$ cat src/rtl/time_ctrl_if.sv
// Display-path bundle between time_ctrl and its neighbours: set/button inputs
// and the BCD digits, seconds pulse and refresh strobe consumed by decoder.
interface time_ctrl_if;
   logic       i_SET;
   logic       i_BTN_HR;
   logic       i_BTN_MN;
   logic       o_SET;
   logic [1:0] o_HR_T;
   logic [3:0] o_HR_U;
   logic [2:0] o_MN_T;
   logic [3:0] o_MN_U;
   logic       o_SEC;
   logic       o_VALID;

   modport master (
      output i_SET, i_BTN_HR, i_BTN_MN,
      input  o_SET, o_HR_T, o_HR_U, o_MN_T, o_MN_U, o_SEC, o_VALID
   );

   modport slave (
      input  i_SET, i_BTN_HR, i_BTN_MN,
      output o_SET, o_HR_T, o_HR_U, o_MN_T, o_MN_U, o_SEC, o_VALID
   );
endinterface

$ cat src/rtl/time_ctrl.sv
// 24-hour HH:MM:SS timekeeper with a RUN/SET mode FSM, seconds pulse and
// periodic display refresh strobe; every output comes straight from a flop.
module time_ctrl #(
   parameter int unsigned C_SEC_PER   = 50_000_000,
   parameter int unsigned C_VALID_PER = 50_000
) (
   input  logic        i_CLK,
   input  logic        i_RST_N,
   time_ctrl_if.slave  bus
);

   localparam int unsigned PW = $clog2(C_SEC_PER);
   localparam int unsigned VW = $clog2(C_VALID_PER);
   localparam logic [PW-1:0] PRESC_LAST = PW'(C_SEC_PER - 32'd1);
   localparam logic [VW-1:0] REFR_LAST  = VW'(C_VALID_PER - 32'd1);

   typedef enum logic [0:0] {
      ST_RUN = 1'b0,
      ST_SET = 1'b1
   } state_t;

   // Minutes BCD pair increment, 59 wraps to 00.
   function automatic logic [6:0] inc_min(input logic [2:0] t, input logic [3:0] u);
      logic [6:0] r;
      if (u == 4'd9) begin
         if (t == 3'd5) begin
            r = {3'd0, 4'd0};
         end else begin
            r = {t + 3'd1, 4'd0};
         end
      end else begin
         r = {t, u + 4'd1};
      end
      return r;
   endfunction

   // Hours BCD pair increment, 23 wraps to 00.
   function automatic logic [5:0] inc_hr(input logic [1:0] t, input logic [3:0] u);
      logic [5:0] r;
      if ((t == 2'd2) && (u == 4'd3)) begin
         r = {2'd0, 4'd0};
      end else if (u == 4'd9) begin
         r = {t + 2'd1, 4'd0};
      end else begin
         r = {t, u + 4'd1};
      end
      return r;
   endfunction

   state_t         state_r, state_s;
   logic [PW-1:0]  presc_r, presc_s;
   logic [VW-1:0]  refr_r,  refr_s;
   logic [5:0]     sec_r,   sec_s;
   logic [1:0]     hr_t_r,  hr_t_s;
   logic [3:0]     hr_u_r,  hr_u_s;
   logic [2:0]     mn_t_r,  mn_t_s;
   logic [3:0]     mn_u_r,  mn_u_s;
   logic           set_r, sec_pls_r, sec_pls_s, valid_r, valid_s;
   logic           chg_s, refr_tc_s;
   logic [5:0]     hr_inc_s;
   logic [6:0]     mn_inc_s;

   // Next-state decode: mode FSM, prescaler, carry chain, button steps, refresh.
   always_comb begin
      state_s   = state_r;
      presc_s   = presc_r;
      sec_s     = sec_r;
      hr_t_s    = hr_t_r;
      hr_u_s    = hr_u_r;
      mn_t_s    = mn_t_r;
      mn_u_s    = mn_u_r;
      sec_pls_s = 1'b0;
      chg_s     = 1'b0;
      hr_inc_s  = inc_hr(hr_t_r, hr_u_r);
      mn_inc_s  = inc_min(mn_t_r, mn_u_r);

      case (state_r)
         ST_RUN: begin
            if (bus.i_SET) begin
               // Buttons on the entry edge are deliberately ignored.
               state_s = ST_SET;
               presc_s = {PW{1'b0}};
               sec_s   = 6'd0;
            end else if (presc_r == PRESC_LAST) begin
               presc_s   = {PW{1'b0}};
               sec_pls_s = 1'b1;
               if (sec_r == 6'd59) begin
                  sec_s            = 6'd0;
                  chg_s            = 1'b1;
                  {mn_t_s, mn_u_s} = mn_inc_s;
                  if ((mn_t_r == 3'd5) && (mn_u_r == 4'd9)) begin
                     {hr_t_s, hr_u_s} = hr_inc_s;
                  end else begin
                     {hr_t_s, hr_u_s} = {hr_t_r, hr_u_r};
                  end
               end else begin
                  sec_s = sec_r + 6'd1;
               end
            end else begin
               presc_s = presc_r + PW'(1);
            end
         end
         ST_SET: begin
            presc_s = {PW{1'b0}};
            sec_s   = 6'd0;
            if (bus.i_SET) begin
               state_s = ST_SET;
            end else begin
               state_s = ST_RUN;
            end
            if (bus.i_BTN_MN) begin
               {mn_t_s, mn_u_s} = mn_inc_s;
            end else begin
               {mn_t_s, mn_u_s} = {mn_t_r, mn_u_r};
            end
            if (bus.i_BTN_HR) begin
               {hr_t_s, hr_u_s} = hr_inc_s;
            end else begin
               {hr_t_s, hr_u_s} = {hr_t_r, hr_u_r};
            end
            chg_s = bus.i_BTN_MN | bus.i_BTN_HR;
         end
         default: begin
            state_s = ST_RUN;
            presc_s = {PW{1'b0}};
            sec_s   = 6'd0;
         end
      endcase

      refr_tc_s = (refr_r == REFR_LAST);
      if (refr_tc_s) begin
         refr_s = {VW{1'b0}};
      end else begin
         refr_s = refr_r + VW'(1);
      end
      valid_s = refr_tc_s | chg_s;
   end

   // State and output registers; async reset returns everything to 00:00:00 RUN.
   always_ff @(posedge i_CLK or negedge i_RST_N) begin
      if (!i_RST_N) begin
         state_r   <= ST_RUN;
         presc_r   <= {PW{1'b0}};
         refr_r    <= {VW{1'b0}};
         sec_r     <= 6'd0;
         hr_t_r    <= 2'd0;
         hr_u_r    <= 4'd0;
         mn_t_r    <= 3'd0;
         mn_u_r    <= 4'd0;
         set_r     <= 1'b0;
         sec_pls_r <= 1'b0;
         valid_r   <= 1'b0;
      end else begin
         state_r   <= state_s;
         presc_r   <= presc_s;
         refr_r    <= refr_s;
         sec_r     <= sec_s;
         hr_t_r    <= hr_t_s;
         hr_u_r    <= hr_u_s;
         mn_t_r    <= mn_t_s;
         mn_u_r    <= mn_u_s;
         set_r     <= (state_s == ST_SET);
         sec_pls_r <= sec_pls_s;
         valid_r   <= valid_s;
      end
   end

   assign bus.o_SET   = set_r;
   assign bus.o_HR_T  = hr_t_r;
   assign bus.o_HR_U  = hr_u_r;
   assign bus.o_MN_T  = mn_t_r;
   assign bus.o_MN_U  = mn_u_r;
   assign bus.o_SEC   = sec_pls_r;
   assign bus.o_VALID = valid_r;

endmodule

$ cat src/flat_wrapper.sv
// flat-port wrapper written by rule: the top's interface ports become plain ports
module time_ctrl_flat 
#(
   parameter int unsigned C_SEC_PER   = 50_000_000,
   parameter int unsigned C_VALID_PER = 50_000
)
  (i_CLK, i_RST_N, bus_i_SET, bus_i_BTN_HR, bus_i_BTN_MN, bus_o_SET, bus_o_HR_T, bus_o_HR_U, bus_o_MN_T, bus_o_MN_U, bus_o_SEC, bus_o_VALID);
  time_ctrl_if bus_i ();
  input  logic i_CLK;
  input  logic i_RST_N;
  input wire logic [$bits(bus_i.i_SET)-1:0] bus_i_SET;
  input wire logic [$bits(bus_i.i_BTN_HR)-1:0] bus_i_BTN_HR;
  input wire logic [$bits(bus_i.i_BTN_MN)-1:0] bus_i_BTN_MN;
  output wire logic [$bits(bus_i.o_SET)-1:0] bus_o_SET;
  output wire logic [$bits(bus_i.o_HR_T)-1:0] bus_o_HR_T;
  output wire logic [$bits(bus_i.o_HR_U)-1:0] bus_o_HR_U;
  output wire logic [$bits(bus_i.o_MN_T)-1:0] bus_o_MN_T;
  output wire logic [$bits(bus_i.o_MN_U)-1:0] bus_o_MN_U;
  output wire logic [$bits(bus_i.o_SEC)-1:0] bus_o_SEC;
  output wire logic [$bits(bus_i.o_VALID)-1:0] bus_o_VALID;
  assign bus_i.i_SET = bus_i_SET;
  assign bus_i.i_BTN_HR = bus_i_BTN_HR;
  assign bus_i.i_BTN_MN = bus_i_BTN_MN;
  assign bus_o_SET = bus_i.o_SET;
  assign bus_o_HR_T = bus_i.o_HR_T;
  assign bus_o_HR_U = bus_i.o_HR_U;
  assign bus_o_MN_T = bus_i.o_MN_T;
  assign bus_o_MN_U = bus_i.o_MN_U;
  assign bus_o_SEC = bus_i.o_SEC;
  assign bus_o_VALID = bus_i.o_VALID;
  time_ctrl #(.C_SEC_PER(C_SEC_PER), .C_VALID_PER(C_VALID_PER)) u_core (.i_CLK(i_CLK), .i_RST_N(i_RST_N), .bus(bus_i));
endmodule
$ cat config.mk
export PLATFORM = ihp-sg13g2
export DESIGN_NAME = time_ctrl_flat
export DESIGN_NICKNAME = d
export VERILOG_FILES = /design/src/rtl/time_ctrl_if.sv /design/src/rtl/time_ctrl.sv /design/src/flat_wrapper.sv
export SDC_FILE = /design/constraint.sdc
export NUM_CORES = 1
export LEC_CHECK = 0
export BUFFER_PORTS_ARGS = -buffer_cell sg13g2_buf_2
export CAP_MARGIN = 20
export CORE_MARGIN = 17
export CORE_UTILIZATION = 54
export DETAILED_ROUTE_END_ITERATION = 10
export GPL_TIMING_DRIVEN = 1
export HOLD_SLACK_MARGIN = 0.12
export PLACE_DENSITY = 0.84
export SLEW_MARGIN = 40
export SYNTH_ARGS = -nofsm -noshare
export SYNTH_HDL_FRONTEND = slang
export SYNTH_SLANG_ARGS = --single-unit
$ cat constraint.sdc
create_clock -name i_CLK -period 1.6 [get_ports i_CLK]
set_clock_uncertainty 0.2 [all_clocks]
set_input_delay 0.08 -clock i_CLK [delete_from_list [all_inputs] [get_ports i_CLK]]
set_output_delay 0.08 -clock i_CLK [all_outputs]
set_load 0.01 [all_outputs]
==> flow_metrics.tcl, run 1 <==
set metrics [dict create \
    status "finished with violations" \
    violations "fanout limit, setup timing" \
    hp-class "reg -> reg" \
    antenna_cells 0 \
    comb_power_share_pct 11.9 \
    cp_max_fo 6 \
    num_vias 2539 \
    maxSlewViolCount 0 \
    fin_util_pct 70.1 \
    dpl_cell_area_mm2 0.00610 \
    synth_commonest_cells "64 x dfrbpq_1, 47 x nor2_1, 26 x xnor2_1, 23 x nand2_1, 19 x xor2_1" \
    dieArea_mm2 0.0186 \
    nFillCells 418 \
    clock_latency_ps 330 \
    drv_cap 0 \
    synth.most_common_cell "dfrbpq_1" \
    antenna_found_initial 0 \
    dieWidth_um 136 \
    synth_top_area_share_pct 55.4 \
    synth_cells 309 \
    switching_power_uw 839 \
    start_util_pct 56.6 \
    pwr-share-clk_pct 30.7 \
    dpl.hpwl_um 6200 \
    fin_crit_ps 1620 \
    tightest_slew_ps 248 \
    end_kind "register" \
    hold_viol 0 \
    synth_area_leaders "dfrbpq_1 55%, xnor2_1 6.7%, nor2_1 6.0%, xor2_1 4.9%, nand2_1 2.9%" \
    dr.pass1.iters 4 \
    core_mm2 0.0100 \
    synth.distinct_cells 36 \
    cp.arrival_ps 1630 \
    taps 0 \
    layout.nets 417 \
    synth-seq-cells 64 \
    clockBufferDepth 2 \
    clk_pin_slew_ps 30 \
    grt_pass1_vias 2521 \
    ir_drop_v 0.00495 \
    grt.overflow.total 0 \
    drv_fanout 1 \
    area.growth.synth_to_final_pct 23.8 \
    tritoncts "built" \
    initialDrtViolationCount 190 \
    pre_cts_ws_ps -16.0 \
    design_area_mm2 0.00701 \
    grt_use_total_pct 7.39 \
    gp_congestion 0.519 \
    grt_max_degree 17 \
    avgRoutedWirePerCell_um 22.9 \
    cp_data_required_time_ps 1610 \
    crit_type "reg -> reg" \
    antenna_left 0 \
    finalCritPeriodShare_pct 101 \
    dp.cells 365 \
    critPathLaunchType "register" \
    p_sw_share_pct 19.5 \
    worst_slack_ps -23.2 \
    ys.warnings.count 1 \
    slew_headroom_pct 90.1 \
    finalWirelength_um 9730 \
    rsz0062_at_grt "yes" \
    viasPerCell 5.97 \
    cts.sinks 64 \
    cts.htree.levels 4 \
    powerDensity_mw_per_mm2 615 \
    grt_pass1_wl_um 15300 \
    p_int_mw 3.47 \
    syn_avg_cell_area_um2 18.3 \
    timing.fmax_ghz 0.616 \
    fin_cells 425 \
    setup_viol 3 \
    numCtsBuffers 17 \
    tns_ps -50.0 \
    port_buffers 20 \
    yosysSeqAreaShare_pct 55.4 \
    syn-cell-area_mm2 0.00566 \
    ios 21 \
    layout-drive-gt1-share_pct 16.5 \
    rows 26 \
    power_frac_seq_pct 57.4 \
    synth_fp_nets 314 \
    leakagePower_nw 239 \
    yosys.area.top_type "dfrbpq_1" \
    drc_errors 0 \
    die_h_um 136 \
    clock-root-buffer "buf_4" \
    synth_top_flop_cell "dfrbpq_1" \
]
[final timing paths]
kind / cells after the start / end / slack [ps] / start
worst max-delay path: 7 / u_core.bus.o_HR_T[0]$_DFFE_PN0P_ / -20 / u_core.presc_r[18]$_DFF_PN0_
worst min register to register: 1 / u_core.bus.o_HR_T[0]$_DFFE_PN0P_ / 120 / u_core.bus.o_HR_T[0]$_DFFE_PN0P_
min in group asynchronous: 3 / u_core.presc_r[6]$_DFF_PN0_ / 510 / i_RST_N
worst max register to register: 7 / u_core.bus.o_HR_T[0]$_DFFE_PN0P_ / -20 / u_core.presc_r[18]$_DFF_PN0_
worst min-delay path: 1 / u_core.bus.o_HR_T[0]$_DFFE_PN0P_ / 120 / u_core.bus.o_HR_T[0]$_DFFE_PN0P_
max in group asynchronous: 5 / u_core.bus.o_MN_U[2]$_DFFE_PN0P_ / 210 / i_RST_N
[layout make-up]
cell class              instances  area [µm²]  share of cell area, %
clock buffers                  32         501                   7.14
flip-flops and latches         64        3140                   44.8
inverters                      17        94.3                   1.35
multi-input cells             219        2370                   33.8
repair buffers                 93         902                   12.9
[repair_timing]
| action | 4_1_cts | 5_1_grt |
|---|---|---|
| setup endpoints to repair | 8 | 19 |
| setup buffers | 3 | 7 |
| resized for setup | 4 | 10 |
| hold endpoints to repair | 87 | 2 |
| hold buffers | 17 | 1 |
| pin swaps | 7 | 10 |
[stage by stage]
| stage | hold WS (ps) | total power [mW] |
|---|---|---|
| 2_1_floorplan | -87.8 | 2.74 |
| 3_3_place_gp | -10.1 | 2.94 |
| 3_5_place_dp | -11.2 | 2.96 |
| 4_1_cts | 123 | 4.30 |
| 5_1_grt | 141 | 4.47 |
| 6_report | 119 | 4.31 |
[power groups by stage]
stage	Clock (mW)	Sequential, mW	Combinational (mW)
floorplan	0	2.50	0.236
global placement	0	2.49	0.458
detailed placement	0	2.49	0.466
CTS	1.34	2.47	0.494
global route	1.42	2.49	0.555
finish	1.32	2.48	0.514
[cells by family (layout without fill, tap and decap cells)]
group                     count (synthesis)  after routing  share of synthesized area, %
muxes                                     7              7                          2.27
xor gates and xnor gates                 45             45                          11.5
AOI/OAI and AO/OA                        20             20                          3.49
and+or+nand+nor                         147            147                          24.0
buffers and inverters                    26            142                          3.30
DFF                                      64             64                          55.4
[sequential cells by signal (all words and copies together), names as in the netlist]
| name | flops |
|---|---|
| u_core.bus.o_HR_T | 2 |
| u_core.sec_r | 6 |
| u_core.bus.o_MN_T | 3 |
| u_core.bus.o_SEC | 1 |
| u_core.bus.o_VALID | 1 |
| u_core.bus.o_MN_U | 4 |
| u_core.bus.o_HR_U | 4 |
| u_core.presc_r | 26 |
| u_core.state_r | 1 |
| u_core.refr_r | 16 |
[layout by cell type (no fill, tap or decap), types with 4 or more instances in the layout]
cell and instances:
nor2_1 45, nand2_1 21, dfrbpq_2 4, and2_1 5, mux2_1 6, nor4_2 4, nand4_1 13, nor2b_1 8
xnor2_1 26, nand3_1 17, dlygate4sd3_1 18, buf_1 61, a21oi_1 7, buf_2 27, and4_1 5, xor2_1 19
dfrbpq_1 60, nand2_2 5, buf_8 16, o21ai_1 9, nand3b_1 5, inv_1 16
[critical path, cell delays in order, from the launching register on]
cell and delay, ps:
dfrbpq_2 190, nor4_2 150, nand3b_1 180, or4_1 220, o21ai_1 140, buf_4 150
and4_1 180, xor2_1 100
[layer usage]
layer   track usage, %  routed length (µm)
Metal5               0                   0
Metal4           0.102                 360
Metal3            10.3                3790
Metal2            20.4                5580
Power figures use the tool's default switching activity.
==> run 2: changes to the inputs <==
--- a/config.mk
+++ b/config.mk
@@ -14,4 +14,5 @@
 export HOLD_SLACK_MARGIN = 0.12
 export PLACE_DENSITY = 0.84
+export SKIP_LAST_GASP = 1
 export SLEW_MARGIN = 40
 export SYNTH_ARGS = -nofsm -noshare
==> constraint.sdc (replaced) <==
create_clock -name i_CLK -period 1.6 [get_ports i_CLK]
set_clock_uncertainty 0.2 [all_clocks]
set_input_delay 0.32 -clock i_CLK [delete_from_list [all_inputs] [get_ports i_CLK]]
set_output_delay 0.32 -clock i_CLK [all_outputs]
set_load 0.01 [all_outputs]
==> run 2 against run 1 <==
The flow finishes with violations (fanout limit). Sequential cell count unchanged. Final cell count increased by 0.24%. Via count decreased by 3.9%. Non-clock buffer count increased by 1. Maximum frequency increased by 2.0%. Clock power about the same. Largest cell class unchanged.
==> flow_metrics.tcl, run 2 (same netlist as run 1, synthesis figures left out) <==
set metrics [dict create \
    fin_util_pct 69.9 \
    grt_max_degree 17 \
    port_buffers 20 \
    dieWidth_um 136 \
    power_frac_seq_pct 57.8 \
    cts.sinks 64 \
    setup_viol 0 \
    initialDrtViolationCount 138 \
    pwr-share-clk_pct 30.6 \
    timing.fmax_ghz 0.628 \
    r2r_start "u_core.presc_r[18]$_DFF_PN0_" \
    reg2regPathDepth 7 \
    cp_max_fo 6 \
    dieArea_mm2 0.0186 \
    pre_cts_ws_ps -9.46 \
    ir_drop_v 0.00807 \
    clk_pin_slew_ps 30 \
    clockBufferDepth 2 \
    maxSlewViolCount 0 \
    rsz0062_at_grt "yes" \
    status "finished with violations" \
    drc_errors 0 \
    area.growth.synth_to_final_pct 23.5 \
    end_kind "register" \
    taps 0 \
    r2r_end "u_core.bus.o_HR_T[0]$_DFFE_PN0P_" \
    fin_crit_ps 1590 \
    layout_commonest_cell "buf_1" \
    critPathLaunchType "register" \
    finalCritPeriodShare_pct 99.5 \
    die_h_um 136 \
    dpl.hpwl_um 5880 \
    clock-root-buffer "buf_4" \
    antenna_left 0 \
    dr.pass1.iters 4 \
    grt_pass1_wl_um 14600 \
    comb_power_share_pct 11.6 \
    grt.overflow.total 0 \
    cp.arrival_ps 1600 \
    largest_register "u_core.presc_r" \
    grt_pass1_vias 2443 \
    switching_power_uw 805 \
    avgRoutedWirePerCell_um 20.7 \
    crit_type "reg -> reg" \
    p_int_mw 3.48 \
    violations "fanout limit" \
    start_util_pct 56.6 \
    layout-drive-gt1-share_pct 16.0 \
    mostFrequentLayoutCells "62 x buf_1, 59 x dfrbpq_1, 46 x nor2_1, 28 x buf_2, 26 x xnor2_1" \
    viasPerCell 5.73 \
    hold_depth 2 \
    finalWirelength_um 8820 \
    drv_cap 0 \
    leakagePower_nw 238 \
    worst_slack_ps 8.23 \
    grt_use_total_pct 7.04 \
    gp_congestion 0.518 \
    slew_headroom_pct 91.1 \
    layout.nets 418 \
    antenna_found_initial 0 \
    hp-class "reg -> reg" \
    hold_viol 0 \
    cts.htree.levels 4 \
    tritoncts "built" \
    p_sw_share_pct 18.8 \
    cp_data_required_time_ps 1610 \
    reg.largest.list "u_core.presc_r (26), u_core.refr_r (16), u_core.sec_r (6)" \
    wl_metal4_um 320 \
    tightest_slew_ps 222 \
    rows 26 \
    wl_metal3_um 3640 \
    r2r_slack_ps 8 \
    drv_fanout 1 \
    core_mm2 0.0100 \
    antenna_cells 0 \
    hp-start "u_core.presc_r[14]$_DFF_PN0_" \
    clock_latency_ps 330 \
    min_to "u_core.presc_r[14]$_DFF_PN0_" \
    num_vias 2440 \
    powerDensity_mw_per_mm2 612 \
    largest_reg_flops 26 \
    ios 21 \
    metal2_length_um 4860 \
    numCtsBuffers 17 \
]
==> run 2: layout make-up <==
type | count | area (µm²)
fillers | 433 | 3010
flip-flops and latches | 64 | 3140
repair buffers | 94 | 909
inverters | 17 | 94.3
multi-input cells | 219 | 2350
clock buffers | 32 | 501
==> run 2: per-layer routing <==
metal	vias to the layer above	share of wire [%]	GRT usage, %
Metal3	66	41	10.5
Metal4	0	3.6	0.484
Metal1	1312	-	-
Metal5	-	0	0
Metal2	1062	55	18.1
==> run 2: through the flow <==
step	instance area [µm²]	cells	hold slack, ps	setup TNS [ps]	power [mW]
3_5_place_dp	6150	369	82.5	-9.46	2.96
6_report	6990	426	121	0	4.28
2_1_floorplan	5660	309	59.0	0	2.74
4_1_cts	6930	419	123	0	4.30
5_1_grt	6990	426	144	-625	4.45
3_3_place_gp	6150	369	71.0	0	2.95
==> run 2: worst max path at each step <==
stage	from	to	slack, ps	cells after the start
after floorplan	u_core.presc_r[2]$_DFF_PN0_	u_core.bus.o_HR_T[0]$_DFFE_PN0P_	3	9
after global placement	u_core.presc_r[23]$_DFF_PN0_	u_core.bus.o_HR_T[0]$_DFFE_PN0P_	2	7
after detailed placement	u_core.presc_r[23]$_DFF_PN0_	u_core.bus.o_HR_T[0]$_DFFE_PN0P_	-9	7
after CTS	u_core.presc_r[22]$_DFF_PN0_	u_core.bus.o_HR_T[0]$_DFFE_PN0P_	2	7
after global routing	u_core.presc_r[3]$_DFF_PN0_	u_core.presc_r[23]$_DFF_PN0_	-100	7
final	u_core.presc_r[18]$_DFF_PN0_	u_core.bus.o_HR_T[0]$_DFFE_PN0P_	8	7
==> run 2: power groups by stage <==
| stage | clock (mW) | combinational, mW | sequential [mW] |
|---|---|---|---|
| after floorplan | 0 | 0.236 | 2.50 |
| after global placement | 0 | 0.461 | 2.49 |
| after detailed placement | 0 | 0.472 | 2.49 |
| after CTS | 1.33 | 0.499 | 2.47 |
| after global routing | 1.41 | 0.551 | 2.49 |
| final | 1.31 | 0.498 | 2.47 |
==> run 2: repair_timing <==
item	4_1_cts	5_1_grt
setup buffers	2	7
hold buffers	16	0
pin swaps	1	12
endpoints found under the setup margin	4	21
endpoints found under the hold margin	17	0
resized for setup	1	8
==> run 2: critical path, cell delays in order, from the launching register on <==
cell and delay (ps):
dfrbpq_1 180, nor4_1 160, nand3b_1 160, or4_1 240, o21ai_1 130, buf_4 140
and4_1 170, xor2_1 100
==> run 3: changes to the inputs <==
Settings changed: CORE_MARGIN 17 to 20, CORE_UTILIZATION 54 to 58, PLACE_DENSITY 0.84 to 0.86.
Clock period 1.6 ns to 1.8 ns, I/O delays scaled along.
==> run 3 against run 2 <==
The run still ends with fanout limit unresolved. Non-clock buffer count down 25. Final cell count fell by 9.4%. Global-route usage down 0.16 points. Worst hold slack improved by 6.8 ps. Die area rose by 3.6%.
==> flow_metrics.tcl, run 3 (same netlist as run 1, synthesis figures left out) <==
set metrics [dict create \
    tritoncts "built" \
    antenna_found_initial 0 \
    initialDrtViolationCount 139 \
    ios 21 \
    dpl_cell_area_mm2 0.00593 \
    grt_pass1_wl_um 14900 \
    rows 25 \
    drc_errors 0 \
    critPathLaunchType "register" \
    timing.fmax_ghz 0.576 \
    fin_crit_ps 1740 \
    cts.sinks 64 \
    area.growth.synth_to_final_pct 18.0 \
    gp_congestion 0.511 \
    design_area_mm2 0.00668 \
    hold_viol 0 \
    avgRoutedWirePerCell_um 23.7 \
    die_h_um 139 \
    pre_cts_ws_ps 19.4 \
    finalCritPeriodShare_pct 96.5 \
    dpl.hpwl_um 5860 \
    status "finished with violations" \
    crit_type "reg -> reg" \
    antenna_cells 0 \
    r2r_slack_ps 60 \
    layout_commonest_cell "dfrbpq_1" \
    hp-class "reg -> reg" \
    cts.htree.levels 4 \
    p_total_mw 3.68 \
    antenna_left 0 \
    dr.pass1.iters 4 \
    tightest_slew_ps 256 \
    leakagePower_nw 209 \
    layout-drive-gt1-share_pct 14.8 \
    violations "fanout limit" \
    drv_cap 0 \
    largest_register "u_core.presc_r" \
    start_util_pct 60.9 \
    end_kind "register" \
    numCtsBuffers 17 \
    ir_drop_v 0.00550 \
    clock_latency_ps 330 \
    dieWidth_um 139 \
    reg.largest.list "u_core.presc_r (26), u_core.refr_r (16), u_core.sec_r (6)" \
    core_mm2 0.00930 \
    mostFrequentLayoutCells "64 x dfrbpq_1, 47 x nor2_1, 26 x xnor2_1, 26 x buf_2, 24 x buf_1" \
    layout.nets 393 \
    maxSlewViolCount 0 \
    taps 0 \
    clock-root-buffer "buf_4" \
    powerDensity_mw_per_mm2 551 \
    dieArea_mm2 0.0193 \
    finalWirelength_um 9160 \
    cp_data_required_time_ps 1800 \
    slew_headroom_pct 89.8 \
    grt_pass1_vias 2465 \
    worst_slack_ps 62.6 \
    cp_max_fo 7 \
    grt_max_degree 17 \
    setup_viol 0 \
    num_vias 2393 \
    viasPerCell 6.20 \
    drv_fanout 1 \
    clockBufferDepth 2 \
    clk_pin_slew_ps 30 \
    port_buffers 20 \
    grt.overflow.total 0 \
    cp.arrival_ps 1740 \
    largest_reg_flops 26 \
    grt_use_total_pct 6.87 \
]
==> run 3: timing repair <==
action / CTS / global route
endpoints found under the setup margin: 1 / 13
pin swaps: 0 / 3
hold buffers: 18 / 0
setup buffers: 0 / 8
gates resized for setup: 1 / 1
endpoints found under the hold margin: 17 / 0
==> run 3: report_power, final <==
| part | switching [mW] | internal [mW] |
|---|---|---|
| combinational | 0.213 | 0.228 |
| clock | 0.374 | 0.667 |
| sequential | 0.106 | 2.09 |
==> run 3: stage by stage <==
| stage | hold WS [ps] | std cells | utilization (%) | TNS [ps] |
|---|---|---|---|---|
| 2_1_floorplan | 59.0 | 309 | - | 0 |
| 3_5_place_dp | 76.9 | 343 | 63.8 | 0 |
| 4_1_cts | 124 | 378 | 71.2 | 0 |
| 6_report | 127 | 386 | 71.9 | 0 |
| 5_1_grt | 148 | 386 | 71.9 | -11.0 |
| 3_3_place_gp | 68.3 | 343 | 63.8 | 0 |
==> run 3: worst max-delay path, cell delays in order, from the launching register on <==
cell      delay [ps]
dfrbpq_1         210
and4_2           240
nand2_2          110
or4_1            280
o21ai_1          130
buf_2            150
and4_1           190
xor2_1           100
==> run 3: routing by layer <==
metal,part of all wire (%),wire length [µm],GRT usage [%]
Metal2,54,4990,18.1
Metal3,41,3770,9.98
Metal4,4.4,407,0.531
Metal5,0,0,0
==> run 3: path summary, 6_finish.rpt <==
check | from | to | depth (start not counted)
hold reg to reg | u_core.refr_r[10]$_DFF_PN0_ | u_core.refr_r[11]$_DFF_PN0_ | 2
hold / removal | u_core.refr_r[10]$_DFF_PN0_ | u_core.refr_r[11]$_DFF_PN0_ | 2
max in group asynchronous | i_RST_N | u_core.sec_r[5]$_DFFE_PN0P_ | 4
setup / recovery | u_core.presc_r[2]$_DFF_PN0_ | u_core.bus.o_HR_T[0]$_DFFE_PN0P_ | 7
min in group asynchronous | i_RST_N | u_core.refr_r[10]$_DFF_PN0_ | 2
setup reg to reg | u_core.presc_r[2]$_DFF_PN0_ | u_core.bus.o_HR_T[0]$_DFFE_PN0P_ | 7
==> run 3: final cells by class <==
type	count	area, µm²
sequential	64	3140
clock buffer	17	392
timing repair buffer	69	719
inverter	17	94.3
fill	399	2620
multi-input combinational	219	2340
